==> src/rtl/ddr3_ref_sched.sv <==
// DDR3 refresh scheduler: tREFI interval timer, postponed-refresh debt tracking and REFRESH request handshake.
// Optional pull-in of refreshes ahead of schedule is enabled by defining DDR3_REF_PULLIN_EN.
`timescale 1ns/1ps
module ddr3_ref_sched #(
    parameter int DDR_FREQ_MHZ = 100,
    parameter int TREFI_NS     = 7800,
    parameter int MAX_POSTPONE = 8,
    parameter int URGENT_LEVEL = 6,
    parameter int MAX_PULLIN   = 8,
    parameter int DEBT_BITS    = 4
) (
    input  logic                 clock,
    input  logic                 reset,
    input  logic                 cfg_run_i,
    input  logic                 ctl_idle_i,
    output logic                 ref_req_o,
    input  logic                 ref_rdy_i,
    output logic                 ref_urgent_o,
    output logic [DEBT_BITS-1:0] ref_debt_o,
    output logic                 ref_err_o
);
    localparam int TREFI_CYCLES = TREFI_NS * DDR_FREQ_MHZ / 1000;
    localparam int CNT_BITS     = $clog2(TREFI_CYCLES + 1);
    localparam logic [CNT_BITS-1:0]  CNT_RELOAD = CNT_BITS'(TREFI_CYCLES - 1);
    localparam logic [DEBT_BITS-1:0] MAX_DEBT   = DEBT_BITS'(MAX_POSTPONE);
    localparam logic [DEBT_BITS-1:0] URG_DEBT   = DEBT_BITS'(URGENT_LEVEL);
    localparam logic [DEBT_BITS-1:0] MAX_AHEAD  = DEBT_BITS'(MAX_PULLIN);
`ifdef DDR3_REF_PULLIN_EN
    localparam bit PULLIN_EN = 1'b1;
`else
    localparam bit PULLIN_EN = 1'b0;
`endif

    typedef enum logic [1:0] {ST_OFF, ST_WAIT, ST_REQ} state_t;

    state_t               state_reg, state_next;
    logic [CNT_BITS-1:0]  cnt_reg, cnt_next;
    logic [DEBT_BITS-1:0] debt_reg, debt_next;
    logic [DEBT_BITS-1:0] ahead_reg;
    logic                 req_reg, urgent_reg;
    logic                 err_reg, err_next;
    logic                 tick, hs, pullin_ok, issue;

`ifdef DDR3_REF_PULLIN_EN
    logic [DEBT_BITS-1:0] ahead_next;
`else
    assign ahead_reg = '0;
`endif

    assign tick      = (state_reg != ST_OFF) && (cnt_reg == '0);
    assign hs        = (state_reg == ST_REQ) && ref_rdy_i;
    assign pullin_ok = PULLIN_EN && (debt_reg == '0) && ctl_idle_i && (ahead_reg < MAX_AHEAD);
    // Issue decision looks at debt before this cycle's tick/handshake update.
    assign issue     = ((debt_reg != '0) && ctl_idle_i) || (debt_reg >= URG_DEBT) || pullin_ok;

    always_comb begin
        state_next = state_reg;
        cnt_next   = cnt_reg;
        debt_next  = debt_reg;
        err_next   = err_reg;
`ifdef DDR3_REF_PULLIN_EN
        ahead_next = ahead_reg;
`endif
        if (!cfg_run_i) begin
            state_next = ST_OFF;
            cnt_next   = '0;
            debt_next  = '0;
            err_next   = 1'b0;
`ifdef DDR3_REF_PULLIN_EN
            ahead_next = '0;
`endif
        end else begin
            case (state_reg)
                ST_OFF: begin
                    state_next = ST_WAIT;
                    cnt_next   = CNT_RELOAD;
                    debt_next  = '0;
`ifdef DDR3_REF_PULLIN_EN
                    ahead_next = '0;
`endif
                end
                ST_WAIT, ST_REQ: begin
                    cnt_next = tick ? CNT_RELOAD : cnt_reg - 1'b1;
                    if (state_reg == ST_WAIT && issue)
                        state_next = ST_REQ;
                    else if (hs)
                        state_next = ST_WAIT;
                    // A tick coinciding with a handshake cancels out.
                    if (tick && !hs) begin
                        if (ahead_reg != '0) begin
`ifdef DDR3_REF_PULLIN_EN
                            ahead_next = ahead_reg - 1'b1;
`endif
                        end else if (debt_reg < MAX_DEBT) begin
                            debt_next = debt_reg + 1'b1;
                        end else begin
                            err_next = 1'b1;
                        end
                    end else if (hs && !tick) begin
                        if (debt_reg != '0) begin
                            debt_next = debt_reg - 1'b1;
                        end else begin
`ifdef DDR3_REF_PULLIN_EN
                            ahead_next = ahead_reg + 1'b1;
`endif
                        end
                    end
                end
                default: state_next = ST_OFF;
            endcase
        end
    end

    always_ff @(posedge clock or posedge reset) begin
        if (reset) begin
            state_reg  <= ST_OFF;
            cnt_reg    <= '0;
            debt_reg   <= '0;
            req_reg    <= 1'b0;
            urgent_reg <= 1'b0;
            err_reg    <= 1'b0;
        end else begin
            state_reg  <= state_next;
            cnt_reg    <= cnt_next;
            debt_reg   <= debt_next;
            req_reg    <= (state_next == ST_REQ);
            urgent_reg <= (debt_next >= URG_DEBT);
            err_reg    <= err_next;
        end
    end

`ifdef DDR3_REF_PULLIN_EN
    always_ff @(posedge clock or posedge reset) begin
        if (reset) ahead_reg <= '0;
        else       ahead_reg <= ahead_next;
    end
`endif

    assign ref_req_o    = req_reg;
    assign ref_urgent_o = urgent_reg;
    assign ref_debt_o   = debt_reg;
    assign ref_err_o    = err_reg;
endmodule

==> config.mk <==
export PLATFORM = ihp-sg13g2
export DESIGN_NAME = ddr3_ref_sched
export DESIGN_NICKNAME = d
export VERILOG_FILES = /design/src/rtl/ddr3_ref_sched.sv
export SDC_FILE = /design/constraint.sdc
export NUM_CORES = 1
export LEC_CHECK = 0
export BUFFER_PORTS_ARGS = -buffer_cell sg13g2_buf_2
export CORE_UTILIZATION = 50
export CTS_CLUSTER_SIZE = 6
export DETAILED_ROUTE_END_ITERATION = 8
export PLACE_DENSITY = 0.79
export SYNTH_ARGS = -nofsm -noshare
export SYNTH_HDL_FRONTEND = slang
export SYNTH_SLANG_ARGS = --single-unit
==> constraint.sdc <==
create_clock -name clock -period 3.8 [get_ports clock]
set_input_delay 0.57 -clock clock [delete_from_list [all_inputs] [get_ports clock]]
set_output_delay 0.57 -clock clock [all_outputs]
set_load 0.02 [all_outputs]
Word-level counts from Yosys, hierarchy flattened
Index checks and enable logic that the tools add are counted.

Memories: 0. Memory bits (writable): 0. Word-level logic and storage cells: 51. Input bits: 5. Output and inout port bits: 7. Latch bits: 0. Register bits: 19. ROM bits: 0.

Divide/modulo/power cells: 0. Mux-type cells: 17. Add/subtract/negate cells: 3. Multiply operators: 0. Eq/ne operators: 7. Bitwise logic cells: 0. $lt $le $gt $ge: 3. Reduce and logical (&&, ||, !) cells: 15. Shift-type cells: 0.

Operators by type and width (count): $mux 10 (2); $mux 4 (5); $pmux 10 s2 (1); $logic_not 10->1 (1); $sub 10x1->10 const B (1); $ge 4x3->1 const B (2); $pmux 4 s2 (1); $logic_and 1x1->1 (6); $mux 2 (3); $add 4x1->4 const B (1); $eq 2x2->1 const B (2); $lt 4x4->1 const B (1); $mux 1 (4); $ne 2x1->1 const B (2); $pmux 2 s2 (1); $reduce_bool 4->1 (1); $sub 4x1->4 const B (1); $ne 3x1->1 const B (1); $reduce_and 3->1 (1); $eq 2x1->1 const B (1); $logic_not 1->1 (2); $logic_not 2->1 (1); $ne 2x2->1 const B (1); $reduce_bool 2->1 (1); 2 further kinds (2).

Longest topological paths before layout
Gate-level depths: netlist of the first run.

Word-level depth: 9. Mapped depth: 7. Mapped depth without buffers: 6.

Worst setup path after synthesis of the first run
OpenSTA, ideal clock, no wires.

Path type: input -> register. From: input ref_rdy_i. To: register urgent_reg, in the netlist ref_urgent_o. Setup time: 0.130 ns. Slack: 2.504 ns. Data arrival time: 1.166 ns. Data required time: 3.670 ns. Stages: 6. Path buffers: 0. Path through: nand3b_1 > nor2_1 > and3_1 > a21o_1 > a21oi_1 > o21ai_1.

Word-level cells in the longest chain between the ends: 7. Elaborated cells on any way between the ends: 9. Those cells by class: 1 x order compare; 4 x mux; 4 x reduce/logical.

RTL lines: start: declaration (RTL line 17) `input logic ref_rdy_i,`; $logic_and 1x1->1 (*) (RTL line 51) `assign hs = (state_reg == ST_REQ) && ref_rdy_i;`; $logic_and 1x1->1 / $logic_not 1->1 (equally long branches) (RTL line 99, 89); $mux 4 / $logic_and 1x1->1 (equally long branches) (RTL line 99, 89); $mux 4 (*) (RTL line 89) `if (tick && !hs) begin`; $pmux 4 s2 (*) (RTL line 73) `case (state_reg)`; $mux 4 (*) (RTL line 64) `if (!cfg_run_i) begin`; $ge 4x3->1 (*) (RTL line 127) `urgent_reg <= (debt_next >= URG_DEBT);`; end signal: assignment (RTL line 127); end: declaration (RTL line 40) `logic req_reg, urgent_reg;`.

Every way passes the cells marked *; elsewhere a longest branch is shown, timed or not. A chain may end at the register's enable or synchronous reset.

Worst setup path in the final report of the first run
From: register cnt_reg[0]. To: register urgent_reg, in the netlist ref_urgent_o.

Word-level cells in the longest chain between the ends: 9. Elaborated cells on any way between the ends: 10. Those cells by class: 1 x order compare; 4 x mux; 5 x reduce/logical.

RTL lines: start: declaration (RTL line 37) `logic [CNT_BITS-1:0] cnt_reg, cnt_next;`; start signal: assignment (RTL line 124) `cnt_reg <= cnt_next;`; $logic_not 10->1 (*) (RTL line 50) `assign tick = (state_reg != ST_OFF) && (cnt_reg == '0);`; $logic_and 1x1->1 (*) (RTL line 50); $logic_not 1->1 (RTL line 99) `end else if (hs && !tick) begin`; $logic_and 1x1->1 (RTL line 99); $mux 4 (RTL line 99); $mux 4 (*) (RTL line 89); $pmux 4 s2 (*) (RTL line 73); $mux 4 (*) (RTL line 64); $ge 4x3->1 (*) (RTL line 127).

Marks and branches as above.

==> impl_metrics.json, run 1 <==
{
  "design.die.area_um2": 9560,
  "core-area_um2": 3770,
  "finalSetupTns_ns": 0,
  "yosysWarnings": 1,
  "post-synth-top-area-cell": "sg13g2_dfrbpq_1",
  "rrSetupSlack_ns": 2.20,
  "ys_seq_area_share_pct": 44.8,
  "floorplan.die.width_um": 97.8,
  "slew_headroom_pct": 91.0,
  "first_global_vias": 989,
  "cts_num_sinks": 18,
  "synth.ff_latch_count": 18,
  "whs_ns": 0.311,
  "first_pass_grt_wire_length_mm": 5.77,
  "fanout_violations": 0,
  "wirelength_mm": 3.33,
  "cts_tree": "done",
  "synthToLayoutAreaGrowth_pct": 8.56,
  "critical-path-slowest-cell": "sg13g2_dfrbpq_1",
  "cts-root-buf": "sg13g2_buf_2",
  "average_wire_length_per_cell_after_detail_routing_um": 21.3,
  "cts_inserted_buffers": 5,
  "worstPathArrival_ns": 1.66,
  "final_max_slew_violation_count": 0,
  "run_status": "complete, no violations",
  "reg_area_um2": 882,
  "global_route.overflow_total": 0,
  "n_fill_cell": 223,
  "finalNetCount": 161,
  "yosys-top-cells-area": "sg13g2_dfrbpq_1 45%, sg13g2_nor2_1 7.0%, sg13g2_o21ai_1 6.0%",
  "global_route.usage.total_pct": 5.48,
  "timing.final.setup_violations": 0,
  "crit_path_end_kind": "flop",
  "postSynthCellCount": 135,
  "dp.final_hpwl_mm": 2.59,
  "worst_path_dominant_cell_family": "simple AND/OR/NAND/NOR gates",
  "critPathMaxStageDelay_ns": 0.24,
  "multi_input_area_um2": 978,
  "routabilityCongestion": 0.455,
  "post-place-ws_ns": 2.25,
  "layout_min_cycle_time_ns": 1.60,
  "p_leak_uw": 0.108,
  "cts.repair.resized": 0,
  "power_density_over_the_cells_nw_per_um2": 174,
  "timing_hold_violations_final": 0,
  "cts.htree.levels": 2,
  "grt_setup_unrepaired": "no",
  "drt-vias-per-instance": 6.18,
  "rows": 16,
  "mappedNetlistArea_um2": 1970,
  "die_height_um": 97.8,
  "synth_top_area_share_pct": 44.8,
  "placedCellCount": 149,
  "critical_path.startpoint_type": "flop",
  "worstSetupPathType": "reg2reg",
  "largest_reg_flops": 10,
  "start_util_pct": 52.2,
  "timing_worst_slew_pin_value_ns": 0.227,
  "maximum_number_of_pins_on_one_net_before_global_route_repair": 9,
  "max_cap_violations": 0,
  "clock_skews_ns": 0.0154,
  "ir_worst_vdd_v": 0.00118,
  "avgSynthCellArea_um2": 14.6,
  "synth_top_flop_cell": "sg13g2_dfrbpq_1",
  "period_share_pct": 42.2,
  "drt_drc_violations_left": 0,
  "cp_required_ns": 3.86,
  "cts_hold_buf": 0,
  "design.portCount": 12,
  "cts-root-to-sink-buffers": 2,
  "max_freq_mhz": 624,
  "clock_latency_ns": 0.20,
  "number_of_antenna_violations_at_the_first_check_in_global_routing": 0,
  "share_of_final_layout_standard_cells_stronger_than_drive_strength_1_pct": 12.8,
  "vias": 964,
  "worstPathBufferInverterCount": 2,
  "well_tap_count": 0,
  "drt.antenna.violating_nets": 0,
  "netlist-cell-type-count": 26,
  "n_antenna_cell": 0,
  "clock_transition_at_path_regs_ns": 0.07,
  "drt_first_pass_iters": 4,
  "worst_slack_ns": 2.20,
  "post_cts.repair.setup_buffers": 0,
  "min-delay-path-class": "reg2reg",
  "buffers_on_ports": 11,
  "total_power_uw": 371,
  "timing.critical_path.fanout_max": 6,
  "layoutNonFillerInstCount": 156,
  "synth_fp_nets": 140,
  "worstPathCellList": "nor4_2, nand3_1, buf_1, buf_1, nor4_2, a21o_1, a21oi_1, o21ai_1",
  "drt_first_iter_violations": 74
}
## worst paths after layout
| kind | from | to | cells past startpoint |
|---|---|---|---|
| hold reg to reg | cnt_reg[4] | cnt_reg[4] | 2 |
| hold / removal | cnt_reg[4] | cnt_reg[4] | 2 |
| setup / recovery | cnt_reg[0] | ref_urgent_o | 8 |
| setup reg to reg | cnt_reg[0] | ref_urgent_o | 8 |
| max in group asynchronous | reset | ref_debt_o[3] | 3 |
| min in group asynchronous | reset | cnt_reg[7] | 2 |
## cell families (layout without fill, tap and decap cells)
family | after synthesis | after routing | share of synthesized area [%]
and+or+nand+nor | 63 | 63 | 29.3
AOI/OAI and AO/OA | 31 | 31 | 15.6
DFF | 18 | 18 | 44.8
buffers and inverters | 17 | 38 | 5.62
xor gates and xnor gates | 5 | 5 | 3.68
muxes | 1 | 1 | 1.01
## through the flow
| step | cell area, um^2 | utilization [%] |
|---|---|---|
| after floorplan | 1970 | - |
| after global placement | 2080 | 55.2 |
| after detailed placement | 2080 | 55.2 |
| after CTS | 2140 | 56.7 |
| after global routing | 2140 | 56.7 |
| final | 2140 | 56.7 |
## layout by cell type, fill, tap and decap left out, drive strengths merged, types with 4 or more instances in the layout
| master | instances |
|---|---|
| a21oi | 10 |
| buf | 24 |
| nor3 | 5 |
| o21ai | 13 |
| inv | 14 |
| nand2 | 12 |
| or2 | 4 |
| nor4 | 4 |
| dfrbpq | 18 |
| nand3 | 7 |
| nor2 | 19 |
## power by group
part	switching, uW	internal, uW	total [uW]
clock	42.4	27.7	70.2
sequential	4.62	263	267
combinational	20.3	13.5	33.8
## final cells by class
type,count,area share (%)
multi-input cells,100,45.7
flip-flops and latches,18,41.2
repair buffers,19,7.38
inverters,12,3.05
clock buffers,5,2.12
clock inverters,2,0.509
## synth_stat cells, types with 3 or more instances
library cell and count:
sg13g2_xnor2_1 3, sg13g2_nand3b_1 3, sg13g2_a22oi_1 3, sg13g2_buf_1 3
sg13g2_nor4_2 3, sg13g2_o21ai_1 13, sg13g2_a21oi_1 10, sg13g2_a21o_1 3
sg13g2_dfrbpq_1 18, sg13g2_and2_1 3, sg13g2_nor2_1 19, sg13g2_nand3_1 7
sg13g2_or2_1 4, sg13g2_inv_1 12, sg13g2_nor3_1 5, sg13g2_nand2_1 12
## worst reg2reg max path: stages, from the launching register on
cell	delay, ns
sg13g2_dfrbpq_1	0.24
sg13g2_nor4_2	0.22
sg13g2_nand3_1	0.22
sg13g2_buf_1	0.15
sg13g2_buf_1	0.14
sg13g2_nor4_2	0.19
sg13g2_a21o_1	0.12
sg13g2_a21oi_1	0.09
sg13g2_o21ai_1	0.10
## layer usage
layer / global-route usage (%) / wire (um)
Metal3: 8.82 / 1510
Metal5: 0 / 0
Metal4: 0 / 54
Metal2: 13.7 / 1760
No activity file was read; power rests on OpenSTA's default activity.
==> inputs of run 2 (changes only) <==
PLACE_DENSITY = 0.82   (was 0.79)
clock period = 1.4 ns   (was 3.8 ns; I/O delays follow)
==> run 2 against run 1 <==
First-iteration DRC count grew 1.4%; die area unchanged; count of clock-buffer cells in the layout unchanged; critical endpoint unchanged; via count increased by 4.8%; critical path depth shrank 1; largest cell class unchanged.
==> impl_metrics.json, run 2 (synthesized netlist as in run 1, its figures left out) <==
{
  "maximum_number_of_pins_on_one_net_before_global_route_repair": 9,
  "number_of_antenna_violations_at_the_first_check_in_global_routing": 0,
  "critical_path.startpoint_type": "flop",
  "global_route.usage.total_pct": 5.90,
  "post_cts.repair.setup_buffers": 0,
  "first_global_vias": 1040,
  "crit_path_end_kind": "flop",
  "wirelength_mm": 3.46,
  "final_max_slew_violation_count": 0,
  "clock_transition_at_path_regs_ns": 0.06,
  "synthToLayoutAreaGrowth_pct": 10.4,
  "clock_latency_ns": 0.19,
  "worstPathArrival_ns": 1.36,
  "n_fill_cell": 221,
  "max_cap_violations": 0,
  "average_wire_length_per_cell_after_detail_routing_um": 21.7,
  "rows": 16,
  "timing_hold_violations_final": 0,
  "first_pass_grt_wire_length_mm": 6.08,
  "drt_first_pass_iters": 4,
  "share_of_final_layout_standard_cells_stronger_than_drive_strength_1_pct": 13.1,
  "dp.final_hpwl_mm": 2.67,
  "timing.critical_path.fanout_max": 8,
  "period_share_pct": 92.2,
  "whs_ns": 0.220,
  "drt_drc_violations_left": 0,
  "buffers_on_ports": 11,
  "cts-root-to-sink-buffers": 2,
  "clock_skews_ns": 0.0106,
  "min-delay-path-class": "in2reg",
  "most-common-layout-cells": "19 x sg13g2_nor2_1, 18 x sg13g2_dfrbpq_1, 16 x sg13g2_buf_2",
  "cts.htree.levels": 2,
  "cts_num_sinks": 18,
  "max_freq_mhz": 775,
  "layout.cells.most_common": "sg13g2_nor2_1",
  "drt.antenna.violating_nets": 0,
  "largest_reg_flops": 10,
  "n_antenna_cell": 0,
  "p_leak_uw": 0.106,
  "finalSetupTns_ns": 0,
  "grt_setup_unrepaired": "no",
  "run_status": "complete, no violations",
  "drt-vias-per-instance": 6.31,
  "drt_first_iter_violations": 75,
  "floorplan.die.width_um": 97.8,
  "critical-path-slowest-cell": "sg13g2_dfrbpq_1",
  "slew_headroom_pct": 90.5,
  "power_density_over_the_cells_nw_per_um2": 466,
  "cts_hold_buf": 0,
  "core-area_um2": 3770,
  "critPathMaxStageDelay_ns": 0.22,
  "fanout_violations": 0,
  "worstPathCellList": "nor4_2, nand3_1, buf_4, nor4_2, nor3_1, a221oi_1, o21ai_1",
  "finalNetCount": 165,
  "worstSetupPathType": "reg2reg",
  "well_tap_count": 0,
  "min_path_cells": 3,
  "cp_required_ns": 1.47,
  "cts-root-buf": "sg13g2_buf_2",
  "start_util_pct": 52.2,
  "timing.final.setup_violations": 0,
  "ir_worst_vdd_v": 0.00304,
  "global_route.overflow_total": 0,
  "layout_min_cycle_time_ns": 1.29,
  "reg2regPathDepth": 7,
  "cts_inserted_buffers": 5,
  "design.die.area_um2": 9560,
  "die_height_um": 97.8,
  "routabilityCongestion": 0.473,
  "rrSetupSlack_ns": 0.11,
  "timing_worst_slew_pin_value_ns": 0.239,
  "vias": 1010,
  "design.portCount": 12,
  "cts_tree": "done",
  "cpMostUsedCell": "sg13g2_nor4_2"
}
==> run 2: metal layers <==
layer / track usage, % / wire length (um) / up-vias
Metal1: - / - / 523
Metal2: 15.8 / 1800 / 446
Metal3: 8.74 / 1490 / 41
Metal4: 0 / 174 / 0
Metal5: 0 / 0 / -
==> run 2: report_power, final <==
group	total (uW)	internal (uW)	switching (uW)
sequential	727	713	13.8
combinational	95.1	39.2	55.8
clock	191	75.3	115
total	1010	828	185
==> run 2: worst max-delay path, delay by kind of cell, from the launching register on <==
| family | cells | cell delay (ns) |
|---|---|---|
| buffers and inverters | 1 | 0.13 |
| flip-flops | 1 | 0.22 |
| AND/OR/NAND/NOR | 4 | 0.55 |
| AO/OA/AOI/OAI | 2 | 0.27 |
==> run 2: through the flow <==
stage / setup WS [ns] / instances / utilization, % / cell area, um^2 / total power (uW)
floorplan: 0.202 / 135 / - / 1970 / 804
global placement: 0.149 / 153 / 56.0 / 2110 / 826
detailed placement: 0.0717 / 153 / 56.0 / 2110 / 831
CTS: 0.0309 / 160 / 57.5 / 2170 / 1020
global route: 0.00724 / 160 / 57.6 / 2180 / 1060
finish: 0.109 / 160 / 57.6 / 2180 / 1010
==> run 2: final timing paths <==
| path | endpoint | startpoint |
|---|---|---|
| setup / recovery | ref_urgent_o | cnt_reg[1] |
| hold / removal | cnt_reg[8] | cfg_run_i |
| setup reg to reg | ref_urgent_o | cnt_reg[1] |
| hold reg to reg | ref_err_o | ref_err_o |
| max in group asynchronous | ref_err_o | reset |
| min in group asynchronous | cnt_reg[4] | reset |
==> run 2: area by class of cell <==
cell class / instances / area, um^2 / share of cell area [%]
clock inverters: 2 / 10.9 / 0.500
inverters: 12 / 65.3 / 3.00
multi-input cells: 100 / 978 / 45.0
flip-flops and latches: 18 / 882 / 40.5
repair buffers: 23 / 194 / 8.92
clock buffers: 5 / 45.4 / 2.09
==> run 2: what timing repair did <==
action                     CTS  global route
setup endpoints to repair    0             4
hold endpoints to repair     0             0
gates resized for setup      0             2
==> inputs of run 3 (changes only) <==
CORE_MARGIN = 20   (was not set)
==> run 3 against run 2 <==
First-iteration DRC count up 43%; combinational power down 1%; clock skew up 0.0086 ns; critical path depth unchanged; largest power group unchanged; non-clock buffer count down 2; critical path type unchanged; register-to-register slack better by 0.02 ns; global-route usage down 0.68 points; sequential share of layout area up 0.17 points; power up 0.28%.
==> impl_metrics.json, run 3 (synthesized netlist as in run 1, its figures left out) <==
{
  "first_pass_grt_wire_length_mm": 6.00,
  "fin_util_pct": 61.2,
  "cts-root-buf": "sg13g2_buf_2",
  "crit_path_end_kind": "flop",
  "cp_required_ns": 1.50,
  "worstPathArrival_ns": 1.36,
  "cts_inserted_buffers": 5,
  "rows": 15,
  "dp.final_hpwl_mm": 2.67,
  "clock_transition_at_path_regs_ns": 0.08,
  "netSwitchingPower_uw": 189,
  "drt_first_iter_violations": 107,
  "drt_first_pass_iters": 4,
  "largest_reg_flops": 10,
  "timing.critical_path.fanout_max": 8,
  "most-common-layout-cells": "19 x sg13g2_nor2_1, 18 x sg13g2_dfrbpq_1, 17 x sg13g2_buf_2",
  "layout_min_cycle_time_ns": 1.27,
  "start_util_pct": 55.7,
  "timing_hold_violations_final": 0,
  "sequentialPowerShare_pct": 71.5,
  "timing_worst_slew_pin_value_ns": 0.233,
  "maximum_number_of_pins_on_one_net_before_global_route_repair": 9,
  "global_route.overflow_total": 0,
  "netSwitchingFraction_pct": 18.6,
  "cts.htree.levels": 2,
  "finalNetCount": 163,
  "clock_latency_ns": 0.20,
  "layout.cells.most_common": "sg13g2_nor2_1",
  "clock_skews_ns": 0.0192,
  "number_of_antenna_violations_at_the_first_check_in_global_routing": 0,
  "drt_drc_violations_left": 0,
  "grt_setup_unrepaired": "no",
  "global_route.usage.total_pct": 5.22,
  "final_max_slew_violation_count": 0,
  "fanout_violations": 0,
  "drt-vias-per-instance": 6.27,
  "min-delay-path-class": "in2reg",
  "vias": 991,
  "clockPowerShare_pct": 19.2,
  "slew_headroom_pct": 90.7,
  "power_density_over_the_cells_nw_per_um2": 469,
  "design.die.area_um2": 10600,
  "synthToLayoutAreaGrowth_pct": 9.94,
  "ir_worst_vdd_v": 0.00224,
  "rrSetupSlack_ns": 0.13,
  "die_height_um": 103,
  "post-place-ws_ns": 0.0574,
  "buffers_on_ports": 11,
  "average_wire_length_per_cell_after_detail_routing_um": 22.2,
  "routabilityCongestion": 0.474,
  "core-area_um2": 3540,
  "cts-root-to-sink-buffers": 2,
  "period_share_pct": 90.7,
  "max_cap_violations": 0,
  "cts_tree": "done",
  "timing.final.setup_violations": 0,
  "run_status": "complete, no violations",
  "n_antenna_cell": 0,
  "max_freq_mhz": 788,
  "floorplan.die.width_um": 103,
  "n_fill_cell": 204,
  "power.internal_uw": 827,
  "first_global_vias": 1015,
  "critical_path.startpoint_type": "flop",
  "cts_num_sinks": 18,
  "finalSetupTns_ns": 0,
  "drt.antenna.violating_nets": 0,
  "design.portCount": 12,
  "p_leak_uw": 0.0909,
  "well_tap_count": 0,
  "worst_slack_ns": 0.131,
  "share_of_final_layout_standard_cells_stronger_than_drive_strength_1_pct": 13.9,
  "comb_power_share_pct": 9.2,
  "whs_ns": 0.224,
  "wirelength_mm": 3.51,
  "worstSetupPathType": "reg2reg"
}
run 3: worst max-delay path, cell delays in order (launching register included):
cell	delay, ns
sg13g2_dfrbpq_1	0.22
sg13g2_nor4_2	0.17
sg13g2_nand3_1	0.13
sg13g2_buf_2	0.15
sg13g2_nor4_2	0.15
sg13g2_nor3_1	0.07
sg13g2_a221oi_1	0.19
sg13g2_o21ai_1	0.08
run 3: final cells by class:
class | count | area, um^2 | share of cell area, %
Inverter | 12 | 65.3 | 3.02
Timing Repair Buffer | 21 | 174 | 8.04
Multi-Input combinational cell | 100 | 989 | 45.6
Clock buffer | 5 | 45.4 | 2.09
Clock inverter | 2 | 10.9 | 0.503
Sequential cell | 18 | 882 | 40.7
run 3: layer usage:
metal | part of all wire (%) | global-route usage [%] | vias up | wire [um]
Metal1 | - | - | 518 | -
Metal2 | 50 | 13.7 | 443 | 1770
Metal3 | 44 | 7.97 | 28 | 1550
Metal4 | 4.7 | 0 | 2 | 166
Metal5 | 0.60 | 0 | - | 21
run 3: power groups by stage:
stage | registers [uW] | logic (uW) | clock network [uW]
final | 727 | 93.9 | 195
after global routing | 727 | 105 | 223
after CTS | 726 | 91.8 | 201
after detailed placement | 738 | 91.0 | 0
after global placement | 737 | 87.8 | 0
after floorplan | 733 | 70.3 | 0
run 3: worst paths after layout:
kind / startpoint / to / cells after the start
setup / recovery: cnt_reg[1] / ref_urgent_o / 7
hold / removal: cfg_run_i / cnt_reg[8] / 3
setup reg to reg: cnt_reg[1] / ref_urgent_o / 7
hold reg to reg: ref_err_o / ref_err_o / 2
max in group asynchronous: reset / ref_err_o / 3
min in group asynchronous: reset / cnt_reg[0] / 2
run 3: per-stage QoR:
step / cell area (um^2) / total power, uW / std cells
4_1_cts: 2150 / 1020 / 157
5_1_grt: 2170 / 1060 / 158
6_report: 2170 / 1020 / 158
2_1_floorplan: 1970 / 804 / 135
3_3_place_gp: 2090 / 825 / 150
3_5_place_dp: 2090 / 829 / 150
run 3: repair_timing:
item,4_1_cts,5_1_grt
hold buffers,0,0
setup buffers,0,1
gates resized for setup,0,1
setup endpoints to repair,0,4
endpoints found under the hold margin,0,0
